`src/rtl/tis_alu.sv`:
```
// TIS-100 node execute stage: operand resolve, saturating ACC arithmetic, blocking port I/O.
// Define TIS_ALU_STALL_CNT_EN to build the blocked-cycle counter behind stall_cnt.
module tis_alu #(
  parameter int ACC_MAX = 999
) (
  input  logic        CLK,
  input  logic        RST,
  input  logic        instr_valid,
  output logic        instr_ready,
  input  logic [2:0]  opcode,
  input  logic [1:0]  src_sel,
  input  logic [10:0] imm,
  input  logic [10:0] acc_in,
  input  logic [10:0] in_data,
  input  logic        in_valid,
  output logic        in_ready,
  output logic [10:0] out_data,
  output logic        out_valid,
  input  logic        out_ready,
  output logic [10:0] new_acc,
  output logic        wen,
  output logic        sav,
  output logic        swp,
  output logic        done,
  output logic [15:0] stall_cnt
);

  localparam logic [2:0] OP_NOP = 3'd0, OP_MOV_ACC = 3'd1, OP_MOV_OUT = 3'd2, OP_ADD = 3'd3,
                         OP_SUB = 3'd4, OP_NEG = 3'd5, OP_SAV = 3'd6, OP_SWP = 3'd7;
  localparam logic [1:0] SRC_IMM = 2'd0, SRC_ACC = 2'd1, SRC_NIL = 2'd2, SRC_PORT = 2'd3;
  localparam logic signed [11:0] MAX_P = 12'(ACC_MAX);
  localparam logic signed [11:0] MAX_N = -MAX_P;

  typedef enum logic [1:0] {IDLE, RD_WAIT, EXEC, WR_WAIT} state_t;

  typedef struct packed {
    logic [2:0]  op;
    logic [1:0]  src;
    logic [10:0] imm;
  } instr_t;

  function automatic logic [10:0] sat12(input logic signed [11:0] x);
    if (x > MAX_P)      return MAX_P[10:0];
    else if (x < MAX_N) return MAX_N[10:0];
    else                return x[10:0];
  endfunction

  function automatic logic [10:0] clamp11(input logic [10:0] x);
    return sat12({x[10], x});
  endfunction

  function automatic logic uses_src(input logic [2:0] op);
    return (op == OP_MOV_ACC) || (op == OP_MOV_OUT) || (op == OP_ADD) || (op == OP_SUB);
  endfunction

  state_t             state;
  instr_t             ins_q;
  logic [10:0]        port_q;
  logic [10:0]        operand;
  logic signed [11:0] acc_x, opd_x;

  assign instr_ready = (state == IDLE);
  assign in_ready    = (state == RD_WAIT);
  assign out_valid   = (state == WR_WAIT);

  // acc_in is used live in EXEC so a back-to-back instruction sees the prior result
  always_comb begin
    operand = '0;
    case (ins_q.src)
      SRC_IMM:  operand = ins_q.imm;
      SRC_ACC:  operand = acc_in;
      SRC_NIL:  operand = '0;
      SRC_PORT: operand = port_q;
      default:  operand = '0;
    endcase
    acc_x   = {acc_in[10], acc_in};
    opd_x   = {operand[10], operand};
    new_acc = '0;
    wen     = 1'b0;
    sav     = 1'b0;
    swp     = 1'b0;
    if (state == EXEC && !RST) begin
      case (ins_q.op)
        OP_MOV_ACC: begin wen = 1'b1; new_acc = sat12(opd_x);          end
        OP_ADD:     begin wen = 1'b1; new_acc = sat12(acc_x + opd_x);  end
        OP_SUB:     begin wen = 1'b1; new_acc = sat12(acc_x - opd_x);  end
        OP_NEG:     begin wen = 1'b1; new_acc = sat12(12'sd0 - acc_x); end
        OP_SAV:     sav = 1'b1;
        OP_SWP:     swp = 1'b1;
        default:    ;
      endcase
    end
  end

  // a reset cycle never retires, even if a handshake completes in it
  assign done = !RST && (((state == EXEC) && (ins_q.op != OP_MOV_OUT)) ||
                         ((state == WR_WAIT) && out_ready));

  always_ff @(posedge CLK) begin
    if (RST) begin
      state    <= IDLE;
      ins_q    <= '0;
      port_q   <= '0;
      out_data <= '0;
    end else begin
      case (state)
        IDLE: if (instr_valid) begin
          ins_q <= '{op: opcode, src: src_sel, imm: clamp11(imm)};
          state <= (src_sel == SRC_PORT && uses_src(opcode)) ? RD_WAIT : EXEC;
        end
        RD_WAIT: if (in_valid) begin
          port_q <= clamp11(in_data);
          if (ins_q.op == OP_MOV_OUT) begin
            out_data <= clamp11(in_data);
            state    <= WR_WAIT;
          end else begin
            state <= EXEC;
          end
        end
        EXEC: if (ins_q.op == OP_MOV_OUT) begin
          out_data <= operand;
          state    <= WR_WAIT;
        end else begin
          state <= IDLE;
        end
        WR_WAIT: if (out_ready) state <= IDLE;
        default: state <= IDLE;
      endcase
    end
  end

`ifdef TIS_ALU_STALL_CNT_EN
  always_ff @(posedge CLK) begin
    if (RST)
      stall_cnt <= '0;
    else if (((state == RD_WAIT && !in_valid) || (state == WR_WAIT && !out_ready)) &&
             stall_cnt != 16'hFFFF)
      stall_cnt <= stall_cnt + 16'd1;
  end
`else
  assign stall_cnt = '0;
`endif

endmodule

```
`config.mk`:
```
export PLATFORM = asap7
export DESIGN_NAME = tis_alu
export DESIGN_NICKNAME = d
export VERILOG_FILES = /design/src/rtl/tis_alu.sv
export SDC_FILE = /design/constraint.sdc
export NUM_CORES = 1
export LEC_CHECK = 0
export ABC_AREA = 0
export BUFFER_PORTS_ARGS = -buffer_cell BUFx2_ASAP7_75t_R
export CORE_UTILIZATION = 45
export CORNER = BC
export DETAILED_ROUTE_END_ITERATION = 16
export HOLD_SLACK_MARGIN = 10.0
export PLACE_DENSITY_LB_ADDON = 0.08
export SYNTH_ARGS = -nofsm -noshare
export SYNTH_HDL_FRONTEND = slang
export SYNTH_SLANG_ARGS = --single-unit
```
`constraint.sdc`:
```
# times in ps, capacitances in fF
create_clock -name CLK -period 685 [get_ports CLK]
set_clock_uncertainty 15 [all_clocks]
set_input_delay 34.25 -clock CLK [delete_from_list [all_inputs] [get_ports CLK]]
set_output_delay 34.25 -clock CLK [all_outputs]
set_load 3 [all_outputs]
```
==> results of run 1 <==
==> sequential cells by signal, indices dropped and copies added, names as in the netlist <==
name      count
state         2
ins_q        16
port_q       11
out_data     11
==> cell usage after synthesis, drive strengths merged (10+ instances only) <==
library cell,number
AND2,38
DFFHQN,40
OAI21,23
OR4,13
AO32,12
OR2,34
OA21,46
NOR2,23
AO22,11
AO21,54
INV,59
AOI211,12
OR3,40
OA211,53
AND3,25
NAND2,57
XNOR2,13
BUF,58
AO221,10
AOI21,13
==> stage by stage <==
stage	hold WS (ps)	utilization, %	power (W)	area [sq um]	worst slack [ps]
floorplan	24.0	-	0.000455	79.9	215
global placement	25.5	48.6	0.000492	83.4	136
detailed placement	25.5	48.6	0.000494	83.4	129
CTS	10.1	50.2	0.000549	86.1	82.1
global route	10.7	50.3	0.000569	86.3	61.3
finish	11.7	50.3	0.000551	86.3	77.2
==> worst max-delay path, stage by stage (launching register included) <==
cell and delay, ps:
DFFHQNx1 85, BUFx6f 37, OR2x2 22, AO21x1 23, AO22x1 31, OA211x2 32
OA21x2 19, OA21x2 19, OA21x2 16, AO21x1 15, MAJx2 21, FAx1 55
INVx1 21, AO32x1 36, OR2x2 20, AO221x1 20, OA21x2 17, BUFx2 16
==> report_power, final <==
group | total [W] | internal [W] | switching [W] | leakage (nW)
Combinational | 0.000372 | 0.000168 | 0.000203 | 47.9
Sequential | 0.000127 | 0.000107 | 0.0000195 | 6.52
Clock | 0.0000528 | 0.0000247 | 0.0000281 | 0.554
==> cell type report <==
cell class / instances / area share (%)
clock buffer: 8 / 0.896
inverter: 59 / 3.09
multi-input combinational: 545 / 69.7
sequential: 40 / 13.5
tap: 96 / 3.25
tie: 16 / 0.811
timing repair buffer: 102 / 8.72
==> worst max-delay path by stage <==
stage	from	end	cells after the start
after floorplan	ins_q[12]	new_acc[2]	17
after global placement	ins_q[12]	new_acc[2]	17
after detailed placement	ins_q[12]	new_acc[2]	17
after CTS	ins_q[12]	new_acc[2]	17
after global routing	ins_q[12]	new_acc[2]	17
final	ins_q[12]	new_acc[2]	17
==> kinds of logic (layout without fill, tap and decap cells) <==
group,Yosys count,count (layout),share of synthesized area [%]
DFF,40,40,14.7
other,1,16,0.0552
buffers and inverters,117,169,9.38
AOI/OAI and AO/OA,269,269,41.6
xor gates and xnor gates,13,13,2.63
and+or+nand+nor,256,256,30.2
adders and majority gates,7,7,1.43
==> per-layer routing <==
layer  vias to the layer above  GRT usage, %  share of wire (%)
M4                          54          2.11                8.4
M1                        2685             -                  -
M6                           0             0                  0
M2                        3797          25.7                 39
M7                           -             0                  0
M3                         438          23.6                 50
M5                           0          2.34                2.6
==> timing repair <==
item                                   in CTS  in global routing
endpoints found under the hold margin      28                  2
setup buffers                               0                  0
hold buffers                               27                  2
==> impl_metrics.env, run 1 <==
export IMPL_outcome="finished clean"
export IMPL_synthDominantCellAreaShare_pct=14.7
export IMPL_holdPathEnd="out_data[10]"
export IMPL_reg2reg_slack_ps=337
export IMPL_place_hpwl_um=1780
export IMPL_total_leakage_power_nw=54.9
export IMPL_io_buffers=71
export IMPL_grt_max_degree=32
export IMPL_worst_pin_slew_ps=133
export IMPL_clockBufferDepth=2
export IMPL_via_per_inst=8.05
export IMPL_area_growth_pct=8.81
export IMPL_grt_usage_pct=11.2
export IMPL_r2r_start="state[1]"
export IMPL_power_density_nw_per_um2=6390
export IMPL_firstDrtPassIters=4
export IMPL_crit_required_ps=636
export IMPL_synth_area_leaders="DFFHQNx1 (15%), OA211x2 (7.8%), NAND2x1 (6.2%)"
export IMPL_drt_wl_total_um=2170
export IMPL_yosysUniqueCellTypes=51
export IMPL_dr_wl_m3_um=1090
export IMPL_core_sq_um=171
export IMPL_start_util_pct=46.2
export IMPL_drtIter0Drc=188
export IMPL_period_needed_ps=608
export IMPL_die_area_sq_um=233
export IMPL_layout_commonest_cell="BUFx2"
export IMPL_fillCellCount=920
export IMPL_layout_cells_non_filler=866
export IMPL_grt_pass1_wl_um=3280
export IMPL_synthArstFlopShare_pct=0
export IMPL_cts_tree="done"
export IMPL_clock_latency_ps=42
export IMPL_min_from="RST"
export IMPL_fp_row_count=48
export IMPL_pin_count=88
export IMPL_synth_flop_cell="DFFHQNx1"
export IMPL_fmax_mhz=1650
export IMPL_cts_sinks=40
export IMPL_grt_overflow_total=0
export IMPL_endpoint_kind="output pin"
export IMPL_multi_input_area_sq_um=60.1
export IMPL_finalWeightedCongestion=0.595
export IMPL_clk_pin_slew_worst_paths_ps=17
export IMPL_hold_path_cell_count=3
export IMPL_regArea_sq_um=11.7
export IMPL_antenna_cells=0
export IMPL_dp_cells=829
export IMPL_die_y_um=15.3
export IMPL_cap_violations=0
export IMPL_vias=6974
export IMPL_wl_per_cell_um=2.50
export IMPL_finalHoldViolCount=0
export IMPL_setup_tns_ps=0
export IMPL_seq_area_frac_synth_pct=14.7
export IMPL_layout_common_cells="BUFx2 (102), INVx1 (57), NAND2x1 (56)"
export IMPL_layout_drive_gt1_share_pct=43.2
export IMPL_wl_m2_um=842
export IMPL_rsz0062_at_grt="no"
export IMPL_start_kind="flop"
export IMPL_h_tree_depth=2
export IMPL_syn_area_sq_um=79.3
export IMPL_crit_fanout=23
export IMPL_synth_seq_cells=40
export IMPL_synthCells=703
export IMPL_path_class="flop to output pin"
export IMPL_reg2reg_depth=7
export IMPL_drc_errors=0
export IMPL_grt_pass1_vias=6177
export IMPL_r2r_end="out_data[7]"
export IMPL_peakVddDrop_mv=1.30
export IMPL_fin_crit_sh_pct=88.7
export IMPL_syn_area_per_cell_sq_um=0.113
export IMPL_cts_root_buf="BUFx4"
export IMPL_yosysTopAreaCell="DFFHQNx1"
export IMPL_die_w_um=15.3
export IMPL_fin_nets=815
export IMPL_cts_buffers=5
export IMPL_yosysWarnings=1
export IMPL_routed_wl_m4_um=182
export IMPL_setup_violations=0
export IMPL_antenna_left=0
export IMPL_crit_arrival_ps=559
export IMPL_drv_slew=0
export IMPL_post_cts_resized=0
export IMPL_max_slew_margin_pct=58.5
export IMPL_hold_class="input pin to flop"
No activity file was read; power rests on OpenSTA's default activity.
==> run 2: changes to the inputs <==
- MAX_ROUTING_LAYER: unset -> M5
==> impl_metrics.env, run 2 (synthesized netlist as in run 1, its figures left out) <==
export IMPL_area_growth_pct=9.49
export IMPL_grt_pass1_vias=6050
export IMPL_layout_commonest_cell="BUFx2"
export IMPL_r2r_end="out_data[7]"
export IMPL_start_kind="flop"
export IMPL_post_cts_resized=0
export IMPL_clockBufferDepth=2
export IMPL_crit_required_ps=636
export IMPL_cap_violations=0
export IMPL_crit_arrival_ps=560
export IMPL_cts_root_buf="BUFx4"
export IMPL_die_y_um=15.3
export IMPL_design_area_sq_um=86.8
export IMPL_worst_pin_slew_ps=130
export IMPL_critPathMostFrequentCell="OA21x2"
export IMPL_max_slew_margin_pct=59.5
export IMPL_reg2reg_slack_ps=339
export IMPL_die_area_sq_um=233
export IMPL_p_int_w=0.000316
export IMPL_drtIter0Drc=175
export IMPL_crit_chain="INVx3 > OAI21x1 > AND3x1 > FAx1 > AOI21x1 > OA21x2 > OA21x2 > OA21x2 > AO21x1 > MAJx2 > FAx1 > INVx1 > AO32x1 > OR2x2 > AO221x1 > OA21x2 > BUFx2"
export IMPL_fp_row_count=48
export IMPL_regMostFlops="ins_q"
export IMPL_cts_buffers=5
export IMPL_period_needed_ps=609
export IMPL_place_hpwl_um=1790
export IMPL_h_tree_depth=2
export IMPL_antenna_left=0
export IMPL_start_util_pct=46.2
export IMPL_swShare_pct=44.4
export IMPL_finalWeightedCongestion=0.646
export IMPL_io_buffers=71
export IMPL_outcome="finished clean"
export IMPL_pwr_share_clk_pct=12.3
export IMPL_cts_sinks=40
export IMPL_peakVddDrop_mv=1.47
export IMPL_largestRegisters="ins_q (16), out_data (11), port_q (11)"
export IMPL_cp_slowest_cell="DFFHQNx1"
export IMPL_pwr_share_comb_pct=65.4
export IMPL_endpoint_kind="output pin"
export IMPL_hold_class="input pin to flop"
export IMPL_hold_path_cell_count=3
export IMPL_layout_common_cells="BUFx2 (103), INVx1 (57), NAND2x1 (56)"
export IMPL_die_w_um=15.3
export IMPL_wl_per_cell_um=2.47
export IMPL_routed_wl_m4_um=175
export IMPL_drv_slew=0
export IMPL_largest_reg_flops=16
export IMPL_dr_wl_m3_um=1090
export IMPL_drt_wl_total_um=2150
export IMPL_grt_overflow_total=0
export IMPL_firstDrtPassIters=4
export IMPL_critPathMaxStageDelay_ps=89
export IMPL_fin_nets=818
export IMPL_core_sq_um=171
export IMPL_r2r_start="state[1]"
export IMPL_antenna_cells=0
export IMPL_pin_count=88
export IMPL_grt_usage_pct=14.4
export IMPL_fmax_mhz=1640
export IMPL_holdPathEnd="state[1]"
export IMPL_reg2reg_depth=7
export IMPL_clk_pin_slew_worst_paths_ps=18
export IMPL_setup_tns_ps=0
export IMPL_rsz0062_at_grt="no"
export IMPL_crit_buf_inv=3
export IMPL_min_from="RST"
export IMPL_path_class="flop to output pin"
export IMPL_post_route_util_pct=50.6
export IMPL_fillCellCount=929
export IMPL_setup_violations=0
export IMPL_fin_crit_sh_pct=88.9
export IMPL_power_density_nw_per_um2=6550
export IMPL_critPathTopFamily="compound AO/OA/AOI/OAI gates"
export IMPL_finalHoldViolCount=0
export IMPL_via_per_inst=7.97
export IMPL_regArea_sq_um=11.7
export IMPL_vias=6930
export IMPL_p_sw_w=0.000252
export IMPL_cts_tree="done"
export IMPL_drc_errors=0
export IMPL_place_area_sq_um=83.4
export IMPL_total_leakage_power_nw=55.4
export IMPL_setup_ws_ps=76.0
export IMPL_crit_path_start="ins_q[12]"
export IMPL_grt_max_degree=32
export IMPL_crit_fanout=23
export IMPL_pre_cts_ws_ps=129
export IMPL_clock_latency_ps=42
export IMPL_power_frac_seq_pct=22.3
export IMPL_wl_m2_um=848
export IMPL_grt_pass1_wl_um=3250
export IMPL_layout_drive_gt1_share_pct=43.5
export IMPL_multi_input_area_sq_um=60.1
run 2: cell types whose count changed in the layout (fill, tap and decap cells not counted):
cell | before | now
BUFx12 | 0 | 2
BUFx2 | 102 | 103
run 2: power groups by stage:
stage / registers (W) / logic [W] / clock network, W
2_1_floorplan: 0.000121 / 0.000334 / 0
3_3_place_gp: 0.000129 / 0.000363 / 0
3_5_place_dp: 0.000130 / 0.000365 / 0
4_1_cts: 0.000126 / 0.000370 / 0.0000713
5_1_grt: 0.000127 / 0.000386 / 0.0000737
6_report: 0.000127 / 0.000372 / 0.0000699
run 2: worst max-delay path by stage:
stage	cells past startpoint	slack (ps)	end
after detailed placement	17	129	new_acc[2]
after floorplan	17	215	new_acc[2]
after global routing	17	59	new_acc[2]
after global placement	17	135	new_acc[2]
final	17	76	new_acc[2]
after CTS	17	81	new_acc[2]
run 2: worst register-to-register path: stages, from the launching register on:
cell      delay (ps)
DFFHQNx1          53
INVx1             28
NOR2x1            23
NAND2x1           66
AO21x1            67
INVx1             31
OA211x2           38
AOI211x1          12
run 2: repair_timing:
item	in CTS	in global routing
endpoints found under the hold margin	28	0
setup buffers	0	0
hold buffers	32	0
run 2: layout make-up:
type                       count  area share, %
clock buffer                   8           1.26
inverter                      59           3.07
timing repair buffer         105           8.92
tap                           96           3.23
multi-input combinational    545           69.3
sequential                    40           13.4
tie                           16          0.806
run 2: through the flow:
| stage | hold slack [ps] | power, W | std cells |
|---|---|---|---|
| global placement | 25.5 | 0.000493 | 829 |
| global route | 10.5 | 0.000587 | 869 |
| finish | 11.0 | 0.000569 | 869 |
| detailed placement | 25.5 | 0.000494 | 829 |
| CTS | 10.5 | 0.000567 | 869 |
| floorplan | 24.0 | 0.000455 | 718 |
run 2: metal layers:
layer,track usage [%],part of all wire [%],vias up
M7,-,0,-
M6,-,0,0
M5,1.77,1.8,0
M4,1.87,8.1,51
M3,23.6,51,432
M2,26.0,39,3755
M1,-,-,2692
